**src/rtl/feeder_pkg.sv**
```systemverilog
// Shared types and constants for the instruction feeder: FSM states, the
// core's opcode map, the NOP encoding and the bit positions of the core flags.
package feeder_pkg;

   typedef enum logic [1:0] {
      IDLE  = 2'd0,
      ARMED = 2'd1,
      RUN   = 2'd2,
      DONE  = 2'd3
   } feeder_state_e;

   localparam int INSTR_W = 11;

   // OR with literal 0 leaves the accumulator untouched, so it doubles as NOP
   localparam logic [INSTR_W-1:0] NOP_INSTR = 11'h300;

   localparam logic [2:0] OP_ADD = 3'd0;
   localparam logic [2:0] OP_SUB = 3'd1;
   localparam logic [2:0] OP_AND = 3'd2;
   localparam logic [2:0] OP_OR  = 3'd3;
   localparam logic [2:0] OP_LDI = 3'd4;
   localparam logic [2:0] OP_SHL = 3'd5;
   localparam logic [2:0] OP_SHR = 3'd6;
   localparam logic [2:0] OP_XOR = 3'd7;

   localparam int FLAG_Z = 3;
   localparam int FLAG_C = 2;
   localparam int FLAG_N = 1;
   localparam int FLAG_V = 0;

endpackage

```
**src/rtl/feeder_prog_mem.sv**
```systemverilog
// Program store for the instruction feeder: DEPTH x 11 register file,
// written on the clock edge and read combinationally.
module feeder_prog_mem
   import feeder_pkg::*;
#(
   parameter int DEPTH  = 16,
   parameter int ADDR_W = 4
) (
   input  logic                clk,
   input  logic                we,
   input  logic [ADDR_W-1:0]   waddr,
   input  logic [INSTR_W-1:0]  wdata,
   input  logic [ADDR_W-1:0]   raddr,
   output logic [INSTR_W-1:0]  rdata
);

   // No reset: the loaded program survives a feeder reset
   logic [INSTR_W-1:0] mem_q [DEPTH];

   always_ff @(posedge clk) begin
      if (we) begin
         mem_q[waddr] <= wdata;
      end
   end

   assign rdata = mem_q[raddr];

endmodule

```
**src/rtl/instruction_feeder.sv**
```systemverilog
// Feeds a stored program to the accumulator core one word per fetch strobe and
// captures the core's accumulator and flags after every executed instruction.
//
// state | meaning
// IDLE  | no program running, instr = NOP, loads accepted
// ARMED | start seen, waiting for a fetch edge to issue word 0
// RUN   | issuing one word per fetch edge, capturing the previous result
// DONE  | program finished, instr = NOP, loads accepted, results held
module instruction_feeder
   import feeder_pkg::*;
#(
   parameter int DEPTH  = 16,
   parameter int ADDR_W = 4,
   parameter int LOOP   = 0
) (
   input  logic                clk,
   input  logic                reset,
   input  logic                load_en,
   input  logic [ADDR_W-1:0]   load_addr,
   input  logic [10:0]         load_data,
   output logic                load_err,
   input  logic [ADDR_W:0]     prog_len,
   input  logic                start,
   input  logic                stop,
   input  logic                f,
   output logic [10:0]         instr,
   input  logic [7:0]          acc_in,
   input  logic [3:0]          flags_in,
   output logic [7:0]          last_acc,
   output logic [3:0]          last_flags,
   output logic                result_valid,
   output logic [7:0]          exec_count,
   output logic                busy,
   output logic                done
);

   localparam logic [ADDR_W:0] DEPTH_L = (ADDR_W+1)'(DEPTH);
   localparam logic            LOOP_EN = (LOOP != 0);

   feeder_state_e     state_q, state_d;
   logic [ADDR_W-1:0] pc_q, pc_d;
   logic [ADDR_W:0]   issued_q, issued_d;
   logic [ADDR_W:0]   eff_len_q, eff_len_d;
   logic [10:0]       instr_q, instr_d;
   logic [7:0]        last_acc_q, last_acc_d;
   logic [3:0]        last_flags_q, last_flags_d;
   logic              result_valid_q, result_valid_d;
   logic [7:0]        exec_count_q, exec_count_d;
   logic              load_err_q, load_err_d;
   logic              f_q;

   logic              fe;
   logic              go;
   logic              load_ok;
   logic              last_word;
   logic [ADDR_W:0]   len_clamped;
   logic [ADDR_W-1:0] mem_raddr;
   logic [10:0]       mem_rdata;

   assign fe          = f & ~f_q;
   assign go          = start & (prog_len != '0);
   assign load_ok     = (state_q == IDLE) || (state_q == DONE);
   assign last_word   = (issued_q >= eff_len_q);
   assign len_clamped = (prog_len > DEPTH_L) ? DEPTH_L : prog_len;
   // Looping back needs word 0 while pc still points past the last word
   assign mem_raddr   = last_word ? '0 : pc_q;

   feeder_prog_mem #(
      .DEPTH  (DEPTH),
      .ADDR_W (ADDR_W)
   ) u_prog_mem (
      .clk   (clk),
      .we    (load_en & load_ok),
      .waddr (load_addr),
      .wdata (load_data),
      .raddr (mem_raddr),
      .rdata (mem_rdata)
   );

   always_ff @(posedge clk or posedge reset) begin
      if (reset) begin
         state_q        <= IDLE;
         pc_q           <= '0;
         issued_q       <= '0;
         eff_len_q      <= '0;
         instr_q        <= NOP_INSTR;
         last_acc_q     <= '0;
         last_flags_q   <= '0;
         result_valid_q <= 1'b0;
         exec_count_q   <= '0;
         load_err_q     <= 1'b0;
         f_q            <= 1'b0;
      end else begin
         state_q        <= state_d;
         pc_q           <= pc_d;
         issued_q       <= issued_d;
         eff_len_q      <= eff_len_d;
         instr_q        <= instr_d;
         last_acc_q     <= last_acc_d;
         last_flags_q   <= last_flags_d;
         result_valid_q <= result_valid_d;
         exec_count_q   <= exec_count_d;
         load_err_q     <= load_err_d;
         f_q            <= f;
      end
   end

   always_comb begin
      state_d = state_q;
      case (state_q)
         IDLE:    if (go) state_d = ARMED;
         ARMED: begin
            if (stop)    state_d = IDLE;
            else if (fe) state_d = RUN;
         end
         RUN: begin
            if (stop)                               state_d = IDLE;
            else if (fe && last_word && !LOOP_EN)   state_d = DONE;
         end
         DONE:    if (go) state_d = ARMED;
         default: state_d = IDLE;
      endcase
   end

   always_comb begin
      pc_d           = pc_q;
      issued_d       = issued_q;
      eff_len_d      = eff_len_q;
      instr_d        = instr_q;
      last_acc_d     = last_acc_q;
      last_flags_d   = last_flags_q;
      exec_count_d   = exec_count_q;
      result_valid_d = 1'b0;
      load_err_d     = load_en & ~load_ok;
      case (state_q)
         IDLE, DONE: begin
            instr_d = NOP_INSTR;
            if (go) begin
               eff_len_d = len_clamped;
               pc_d      = '0;
               issued_d  = '0;
               if (state_q == DONE) exec_count_d = '0;
            end
         end
         ARMED: begin
            if (stop) begin
               instr_d  = NOP_INSTR;
               pc_d     = '0;
               issued_d = '0;
            end else if (fe) begin
               instr_d  = mem_rdata;
               pc_d     = ADDR_W'(1);
               issued_d = (ADDR_W+1)'(1);
            end
         end
         RUN: begin
            if (stop) begin
               instr_d  = NOP_INSTR;
               pc_d     = '0;
               issued_d = '0;
            end else if (fe) begin
               // The result on acc_in belongs to the instruction issued last time
               last_acc_d     = acc_in;
               last_flags_d   = flags_in;
               result_valid_d = 1'b1;
               if (exec_count_q != 8'hFF) exec_count_d = exec_count_q + 8'd1;
               if (!last_word) begin
                  instr_d  = mem_rdata;
                  pc_d     = pc_q + 1'b1;
                  issued_d = issued_q + 1'b1;
               end else if (LOOP_EN) begin
                  instr_d  = mem_rdata;
                  pc_d     = ADDR_W'(1);
                  issued_d = (ADDR_W+1)'(1);
               end else begin
                  instr_d = NOP_INSTR;
               end
            end
         end
         default: instr_d = NOP_INSTR;
      endcase
   end

   always_comb begin
      busy = (state_q == ARMED) || (state_q == RUN);
      done = (state_q == DONE);
   end

   assign instr        = instr_q;
   assign last_acc     = last_acc_q;
   assign last_flags   = last_flags_q;
   assign result_valid = result_valid_q;
   assign exec_count   = exec_count_q;
   assign load_err     = load_err_q;

endmodule

```
**config.mk**
```make
export PLATFORM = ihp-sg13g2
export DESIGN_NAME = instruction_feeder
export DESIGN_NICKNAME = d
export VERILOG_FILES = /design/src/rtl/feeder_pkg.sv /design/src/rtl/feeder_prog_mem.sv /design/src/rtl/instruction_feeder.sv
export SDC_FILE = /design/constraint.sdc
export NUM_CORES = 1
export LEC_CHECK = 0
export ABC_AREA = 1
export BUFFER_PORTS_ARGS = -buffer_cell sg13g2_buf_2
export CORE_MARGIN = 22
export CORE_UTILIZATION = 30
export CTS_CLUSTER_DIAMETER = 30
export DETAILED_ROUTE_END_ITERATION = 8
export PLACE_DENSITY = 0.47
export REMOVE_ABC_BUFFERS = 1
export SLEW_MARGIN = 20
export SYNTH_ARGS = -nofsm -noshare
export SYNTH_HDL_FRONTEND = slang
export SYNTH_SLANG_ARGS = --single-unit
```
**constraint.sdc**
```tcl
create_clock -name clk -period 1.65 [get_ports clk]
set_clock_uncertainty 0.15 [all_clocks]
set_input_delay 0.0825 -clock clk [delete_from_list [all_inputs] [get_ports clk]]
set_output_delay 0.0825 -clock clk [all_outputs]
set_load 0.02 [all_outputs]
```
==> results of run 1 <==
==> flip-flops by register name (all words and copies together), names as in the netlist <==
register,flops
u_prog_mem.mem_q,176
instr,11
exec_count,8
last_acc,8
eff_len_q,5
issued_q,5
last_flags,4
pc_q,4
state_q,2
f_q,1
load_err,1
result_valid,1
==> cell families (layout without fill, tap and decap cells) <==
kind of cell / after synthesis / count (layout)
simple gates: 653 / 653
compound gates: 244 / 244
buf+inv: 199 / 588
xor+xnor: 2 / 2
other cells: 1 / 176
mux: 12 / 12
flops: 226 / 226
==> what timing repair did <==
item / CTS / global route
setup buffers: 7 / 11
gates cloned: 0 / 0
setup endpoints to repair: 11 / 143
hold buffers: 42 / 0
endpoints found under the hold margin: 178 / 0
pin swaps: 13 / 12
resized for setup: 25 / 39
==> worst max path at each step <==
stage                       startpoint        to  slack [ps]  cells past startpoint
after detailed placement  eff_len_q[1]  instr[2]         -80                     16
after floorplan           eff_len_q[4]  instr[7]       -1770                     11
after global routing      eff_len_q[2]  instr[4]        -120                     18
after global placement    eff_len_q[1]  instr[4]         -30                     15
final                     eff_len_q[1]  instr[4]          30                     18
after CTS                 eff_len_q[2]  instr[4]          -2                     18
==> power by group through the flow <==
stage / combinational [mW] / sequential, mW / clock, mW
2_1_floorplan: 3.24 / 11.5 / 0
3_5_place_dp: 5.36 / 11.6 / 0
5_1_grt: 6.58 / 11.8 / 13.9
3_3_place_gp: 5.35 / 11.6 / 0
6_report: 5.87 / 11.6 / 13.4
4_1_cts: 5.72 / 11.6 / 13.5
==> layer usage <==
layer / vias up / global-route usage, % / routed length, µm
Metal1: 5445 / - / -
Metal2: 4561 / 16.2 / 25500
Metal3: 114 / 11.8 / 22800
Metal4: 0 / 0.0183 / 745
Metal5: - / 0 / 0
==> Yosys cell counts (all sizes together) <==
master  instances
nor2          112
nand2b         77
nor2b           7
buf            96
nand3          73
nand2         311
tiehi           1
mux2           12
and3            1
a22oi           3
and2            3
nand4          51
o21ai         189
nor3           12
xnor2           1
dfrbpq        226
xor2            1
a21oi          52
nor4            6
inv           103
==> area by class of cell <==
| cell class | count | area, µm² |
|---|---|---|
| fill | 4116 | 37800 |
| timing repair buffer | 320 | 3810 |
| multi-input combinational | 911 | 8070 |
| clock inverter | 44 | 265 |
| sequential | 226 | 11100 |
| tie | 176 | 1280 |
| clock buffer | 121 | 5290 |
| inverter | 103 | 584 |
==> critical path, cell delays in order, from the launching register on <==
cell,delay (ps)
dfrbpq_2,180
inv_4,30
nand2_1,50
nand2_1,50
nand2_2,60
nand2_2,40
nand2_2,90
buf_2,110
nand2_2,50
nor2_2,50
buf_8,110
buf_16,90
nand2b_1,40
nand3_1,90
nand2_2,50
nand3_1,120
nand2_2,60
nand2_2,50
nand2_2,30
==> flow_summary.ini, run 1 <==
[placement]
dpl_cell_area_um2 = 23600
post-place-ws_ps = -81.5
place_inst = 1676
gp_congestion = 0.490
port_buffers = 72
dp_hpwl_mm = 36.1

[sta]
tightest_slew_ps = 257
hold_violations = 0
fin_crit_sh_pct = 98.0
final_max_slew_viol_count = 0
worst_slack_ps = 32.6
drv_fanout = 1
finalSetupViolations = 0
period_needed_ps = 1620
max_slew_margin_pct = 89.8
setup_tns_ps = 0
rsz0062_at_grt = yes
max_freq_mhz = 618
hold_ws_ps = 82.9

[global_routing]
antenna_found_initial = 0
grt_usage_pct = 6.89
gr-total-overflow = 0
grt_max_degree = 17
grt_pass1_vias = 10500
grt_pass1_wl_mm = 73.5

[drt]
viasPerCell = 5.32
wl_per_cell_um = 25.8
routed_wl_mm = 49.0
antenna_violating_nets_post_route = 0
dr.pass1.iters = 4
drt_iter0_drc = 371
via_count = 10100
drc = 0

[synthesis]
synth_area_leaders = dfrbpq_1 54%, nand2_1 10%, o21ai_1 8.3%
synth_compound_area_share_pct = 10.8
synthCells = 1337
synth.distinct_cells = 32
synth_xor_xnor_area_share_pct = 0.141
synth_top_area_share_pct = 53.7
avgSynthCellArea_um2 = 15.4
synth_comb_area_leader = simple AND/OR/NAND/NOR gates
seq_area_frac_synth_pct = 53.7
muxShareOfSynthArea_pct = 1.06
syn-cell-area_um2 = 20600
synth_area_leader_cell = dfrbpq_1
ys_seq_elements = 226
yosys.area_share.simple_pct = 26.6
yosysWarnings = 1

[clock_tree]
clk_pin_slew_ps = 20
htree_levels = 4
cts_buffers = 98
clk_latency_ps = 410
cts-root-buf = buf_8
cts.sinks = 226
tritoncts = built
cts_buffer_depth = 3

[finish]
instances_no_fill = 1901
final_cell_mix = 276 x nand2_1, 223 x dfrbpq_1, 189 x o21ai_1
drive_above_1_share_pct = 20.9
n_antenna_cell = 0
layout_commonest_cell = nand2_1
fin_util_pct = 44.5
area_delta_synth_final_pct = 47.4
final_area_um2 = 30400
nNetsFinal = 1874

[setup_path]
cp.arrival_ps = 1760
critPathRequiredTime_ps = 1790
start_kind = flop
crit_fanout = 7
cp-end-kind = flop
r2r-end = instr[4]
critPathKind = flop to flop
r2r_cells = 18
r2r_slack_ps = 30
worstReg2RegStart = eff_len_q[1]

[power]
power_frac_seq_pct = 37.5
power_frac_clock_pct = 43.5
power_mw = 30.9
vdd_drop_max_uv = 47400
p_sw_share_pct = 23.0
combPwrFrac_pct = 19.0
switching_power_mw = 7.11
power_leakage_nw = 2610
internal_power_mw = 23.8
power_density_nw_per_um2 = 1020

[floorplan]
row_count = 69
start_util_pct = 30.2
die_y_um = 306
taps = 0
die_area_um2 = 93700
core_area_um2 = 68200
fp.dieW_um = 306
boundaryPins = 73

[worst_hold_path]
holdCritPathClass = primary input to flop
whs_endpoint = last_acc[3]
min_from = acc_in[3]
hold_depth = 3

[run_status]
violations = fanout limit
status = finished, violations left

[flow_run]
drv_cap = 0
No activity file was read; power rests on OpenSTA's default activity.
==> inputs of run 2 (changes only) <==
Settings changed: ABC_AREA 1 to not set.
==> run 2 against run 1 <==
The flow still finishes with violations (fanout limit). Non-clock buffer count fell by 68. Maximum frequency rose by 4.8%. Largest power group unchanged. Cell count is 28% lower. Highest routed layer unchanged. Design area decreased by 8.3%. Utilization decreased by 2.5 points. Count of clock-buffer cells in the layout down 20. Sequential share of layout area grew 3.3 points. Combinational power down 26%. Area after synthesis shrank 3.1%. Global-route usage decreased by 0.80 points.
==> flow_summary.ini, run 2 <==
[clock_tree]
tritoncts = built
cts_buffers = 93
clk_pin_slew_ps = 20
cts.sinks = 226
cts-root-buf = buf_8
htree_levels = 4
clk_latency_ps = 390
cts_buffer_depth = 3

[finish]
fillers = 3899
largest_register_ff_count = 176
final_cell_mix = 220 x dfrbpq_1, 216 x mux2_1, 176 x tiehi
drive_above_1_share_pct = 20.2
nNetsFinal = 1355
multiInputGateArea_um2 = 7830
n_antenna_cell = 0
area_delta_synth_final_pct = 39.5
largest-register = u_prog_mem.mem_q
regArea_um2 = 11100
layout_commonest_cell = dfrbpq_1

[setup_path]
worstReg2RegStart = state_q[1]
r2r-end = u_prog_mem.mem_q[9][2]
r2r_slack_ps = 110
critPathSlowestCell = dfrbpq_1
critPathRequiredTime_ps = 1770
critPathKind = flop to flop
cp-end-kind = flop
cp.arrival_ps = 1660
crit_fanout = 8
slowest_delay_ps = 240
start_kind = flop
r2r_cells = 8
crit_cells = 8
path_cells = xnor2_1 -> buf_4 -> nand2_2 -> nor2_1 -> nand2_2 -> nor2_1 -> buf_8 -> mux2_1
path_buf_inv = 2
crit_family = simple AND/OR/NAND/NOR gates

[sta]
fin_crit_sh_pct = 93.5
drv_fanout = 1
rsz0062_at_grt = yes
max_slew_margin_pct = 87.9
max_freq_mhz = 648
setup_tns_ps = 0
period_needed_ps = 1540
finalSetupViolations = 0
hold_violations = 0
worst_slack_ps = 107
tightest_slew_ps = 303
final_max_slew_viol_count = 0

[placement]
post-place-ws_ps = 13.1
dp_hpwl_mm = 31.4
port_buffers = 72
gp_congestion = 0.476

[synthesis]
ys_seq_elements = 226
synth_top_area_share_pct = 55.5
yosysMostFrequentCell = dfrbpq_1
synthCells = 882
syn-cell-area_um2 = 20000
yosysWarnings = 1
synth.distinct_cells = 34
synth_ff_type = dfrbpq_1
seq_area_frac_synth_pct = 55.5
synth_area_leader_cell = dfrbpq_1
synthTopCellsByCount = 226 x dfrbpq_1, 216 x mux2_1, 54 x buf_1, 41 x a21oi_1, 36 x o21ai_1
avgSynthCellArea_um2 = 22.6
synth_area_leaders = dfrbpq_1 55%, mux2_1 20%, mux4_1 4.6%

[global_routing]
grt_pass1_vias = 8435
gr-total-overflow = 0
antenna_found_initial = 0
grt_max_degree = 17
grt_pass1_wl_mm = 62.1
grt_usage_pct = 6.09

[floorplan]
start_util_pct = 30.1
die_area_um2 = 91200
row_count = 68
taps = 0
die_y_um = 302
fp.dieW_um = 302
core_area_um2 = 66300
boundaryPins = 73

[power]
vdd_drop_max_uv = 10300
power_density_nw_per_um2 = 970
power_leakage_nw = 2640

[worst_hold_path]
hold_depth = 3
whs_endpoint = last_acc[6]
holdCritPathClass = primary input to flop
min_from = acc_in[6]

[drt]
via_count = 7534
drt_iter0_drc = 195
drc = 0
antenna_violating_nets_post_route = 0
wl_per_cell_um = 30.8
routed_wl_mm = 42.0
viasPerCell = 5.52
dr.pass1.iters = 4

[run_status]
status = finished, violations left
violations = fanout limit

[flow_run]
drv_cap = 0
-- run 2: cell types whose count changed after synthesis, sizes merged, moves of 14 or more --
| cell | delta |
|---|---|
| a221oi | +14 |
| a22oi | +18 |
| and3 | +15 |
| inv | -72 |
| mux2 | +204 |
| mux4 | +24 |
| nand2 | -282 |
| nand2b | -61 |
| nand3 | -64 |
| nand4 | -45 |
| nor2 | -78 |
| o21ai | -153 |
-- run 2: per-layer routing --
layer,GRT usage (%),vias up,routed length (µm)
Metal2,14.0,3398,21600
Metal4,0,0,182
Metal3,10.7,40,20100
Metal5,0,-,0
Metal1,-,4096,-
-- run 2: area by class of cell --
type / instances / share of cell area, %
clock buffer: 101 / 16.1
clock inverter: 41 / 0.938
inverter: 31 / 0.606
multi-input combinational: 537 / 28.1
sequential: 226 / 39.8
tie: 176 / 4.59
timing repair buffer: 252 / 9.90
-- run 2: report_power, final --
part / total (mW) / internal, mW / switching (mW)
logic: 4.34 / 2.45 / 1.89
clock network: 11.6 / 8.72 / 2.86
registers: 11.1 / 10.3 / 0.785
-- run 2: cell families (layout without fill, tap and decap cells) --
group	Yosys count	after routing	share of synthesized area [%]
AOI/OAI and AO/OA	126	126	6.58
xor gates and xnor gates	13	13	0.945
buffers and inverters	118	425	5.38
DFF	226	226	55.5
muxes	240	240	24.2
other	1	176	0.0364
and+or+nand+nor	158	158	7.39
-- run 2: worst max path at each step --
stage | from | endpoint | slack [ps]
floorplan | pc_q[2] | instr[10] | -660
global placement | eff_len_q[4] | instr[10] | 20
detailed placement | eff_len_q[4] | instr[10] | 10
CTS | eff_len_q[4] | instr[6] | 10
global route | state_q[1] | u_prog_mem.mem_q[10][6] | -10
finish | state_q[1] | u_prog_mem.mem_q[9][2] | 110
-- run 2: what timing repair did --
action	in CTS	in global routing
endpoints found under the hold margin	168	0
hold buffers	38	0
endpoints found under the setup margin	1	82
gates resized for setup	1	22
setup buffers	0	5
pin swaps	0	9
-- run 2: per-stage QoR --
stage / hold slack [ps] / instances / power [mW] / cell area (µm²) / util (%)
after floorplan: -35.3 / 970 / 13.8 / 20300 / -
after global placement: 36.4 / 1179 / 15.4 / 22400 / 33.8
after detailed placement: 39.2 / 1179 / 15.4 / 22400 / 33.8
after CTS: 54.6 / 1359 / 27.1 / 27700 / 41.9
after global routing: 53.6 / 1364 / 28.0 / 27800 / 42.0
final: 97.5 / 1364 / 27.0 / 27800 / 42.0
-- run 2: tightest hold or removal path, cell delays in order --
cell,delay (ps)
dlygate4sd3_1,340
buf_2,70
mux2_1,80
==> inputs of run 3 (changes only) <==
Settings changed: CORE_UTILIZATION 30 to 59, PLACE_DENSITY 0.47 to 0.82.
==> run 3 against run 2 <==
The flow still finishes with violations (fanout limit). Sequential power is essentially flat. Sequential cell count is the same. First-iteration DRC count grew to 3.0 times the previous value.
==> flow_summary.ini, run 3 (synthesized netlist as in run 2, its figures left out) <==
[power]
power_density_nw_per_um2 = 953
vdd_drop_max_uv = 14700
power_mw = 25.7
power_leakage_nw = 683

[sta]
max_freq_mhz = 638
finalSetupViolations = 0
period_needed_ps = 1570
drv_fanout = 1
fin_crit_sh_pct = 95.0
rsz0062_at_grt = yes
final_max_slew_viol_count = 0
tightest_slew_ps = 327
hold_violations = 0
max_slew_margin_pct = 86.9
setup_tns_ps = 0

[drt]
antenna_violating_nets_post_route = 0
routed_wl_mm = 42.5
drc = 0
viasPerCell = 6.20
drt_iter0_drc = 580
dr.pass1.iters = 5
wl_per_cell_um = 31.8
via_count = 8278

[setup_path]
r2r_slack_ps = 80
crit_fanout = 8
cp-end-kind = flop
critPathKind = flop to flop
critPathRequiredTime_ps = 1760
start_kind = flop
cp.arrival_ps = 1670

[global_routing]
antenna_found_initial = 0
grt_pass1_vias = 8618
grt_max_degree = 17
grt_usage_pct = 11.0
grt_pass1_wl_mm = 64.5
gr-total-overflow = 0

[run_status]
violations = fanout limit
status = finished, violations left

[clock_tree]
cts_buffers = 76
cts-root-buf = buf_8
tritoncts = built
cts_buffer_depth = 3
clk_latency_ps = 390
cts.sinks = 226
htree_levels = 4
clk_pin_slew_ps = 20

[finish]
layout_commonest_cell = dfrbpq_1
largest_register_ff_count = 176
area_delta_synth_final_pct = 35.3
drive_above_1_share_pct = 19.4
final_cell_mix = 224 x dfrbpq_1, 216 x mux2_1, 176 x tiehi
n_antenna_cell = 0
largest-register = u_prog_mem.mem_q
nNetsFinal = 1330

[placement]
dp_hpwl_mm = 27.7
gp_congestion = 0.531
port_buffers = 72

[floorplan]
die_area_um2 = 52000
boundaryPins = 73
fp.dieW_um = 228
row_count = 48
start_util_pct = 59.9
core_area_um2 = 33400
die_y_um = 228
taps = 0

[flow_run]
drv_cap = 0

[worst_hold_path]
holdCritPathClass = primary input to flop
## run 3: changes by cell type in the layout (fill, tap and decap cells not counted), sizes merged
cell / previous run / this run
inv: 72 / 64
dlygate4sd3: 38 / 37
buf: 315 / 295
## run 3: worst paths after layout
| check | from | cells after the start | end |
|---|---|---|---|
| setup / recovery | eff_len_q[0] | 10 | instr[2] |
| min in group asynchronous | reset | 3 | eff_len_q[1] |
| hold reg to reg | u_prog_mem.mem_q[5][0] | 1 | u_prog_mem.mem_q[5][0] |
| setup reg to reg | eff_len_q[0] | 10 | instr[2] |
| hold / removal | load_addr[2] | 5 | u_prog_mem.mem_q[8][8] |
| max in group asynchronous | reset | 5 | last_acc[4] |
## run 3: repair_timing
| action | 4_1_cts | 5_1_grt |
|---|---|---|
| hold buffers | 37 | 0 |
| resized for setup | 3 | 29 |
| cloned | 0 | 0 |
| pin swaps | 2 | 5 |
| setup endpoints to repair | 7 | 103 |
| endpoints found under the hold margin | 136 | 0 |
| setup buffers | 3 | 8 |
## run 3: final cells by class
type                       count  area [µm²]
sequential                   226       11100
multi-input combinational    537        7850
fill                        1040        6340
clock buffer                  88        3840
timing repair buffer         244        2560
tie                          176        1280
clock inverter                33         247
inverter                      31         169
## run 3: report_power, final
part           switching, mW  internal, mW  total, mW
sequential             0.864          10.3       11.2
clock                   2.61          7.52       10.1
combinational           2.04          2.41       4.44
total                   5.51          20.2       25.7
## run 3: critical path: stages, from the launching register on
cell	delay, ps
dfrbpq_2	190
nor2b_2	110
a221oi_1	80
a22oi_1	150
buf_8	120
buf_2	110
buf_4	130
and3_1	130
o21ai_1	100
a22oi_1	110
o21ai_1	60
## run 3: metal layers
metal | routed length (µm) | vias to the layer above | part of all wire [%] | global-route usage (%)
Metal1 | - | 4042 | - | -
Metal2 | 22400 | 3923 | 53 | 28.7
Metal3 | 18000 | 309 | 42 | 16.3
Metal4 | 2010 | 4 | 4.7 | 0.248
Metal5 | 63 | - | 0.15 | 0
## run 3: stage by stage
step / hold WS (ps) / util [%] / instances / setup slack (ps) / instance area (µm²)
floorplan: -35.3 / - / 970 / -663 / 20300
global placement: 36.5 / 66.3 / 1166 / 24.9 / 22100
detailed placement: 40.8 / 66.3 / 1166 / 1.64 / 22100
CTS: 24.2 / 80.5 / 1327 / 9.06 / 26900
global route: -0.323 / 81.0 / 1335 / -26.1 / 27000
finish: 28.0 / 81.0 / 1335 / 83.1 / 27000
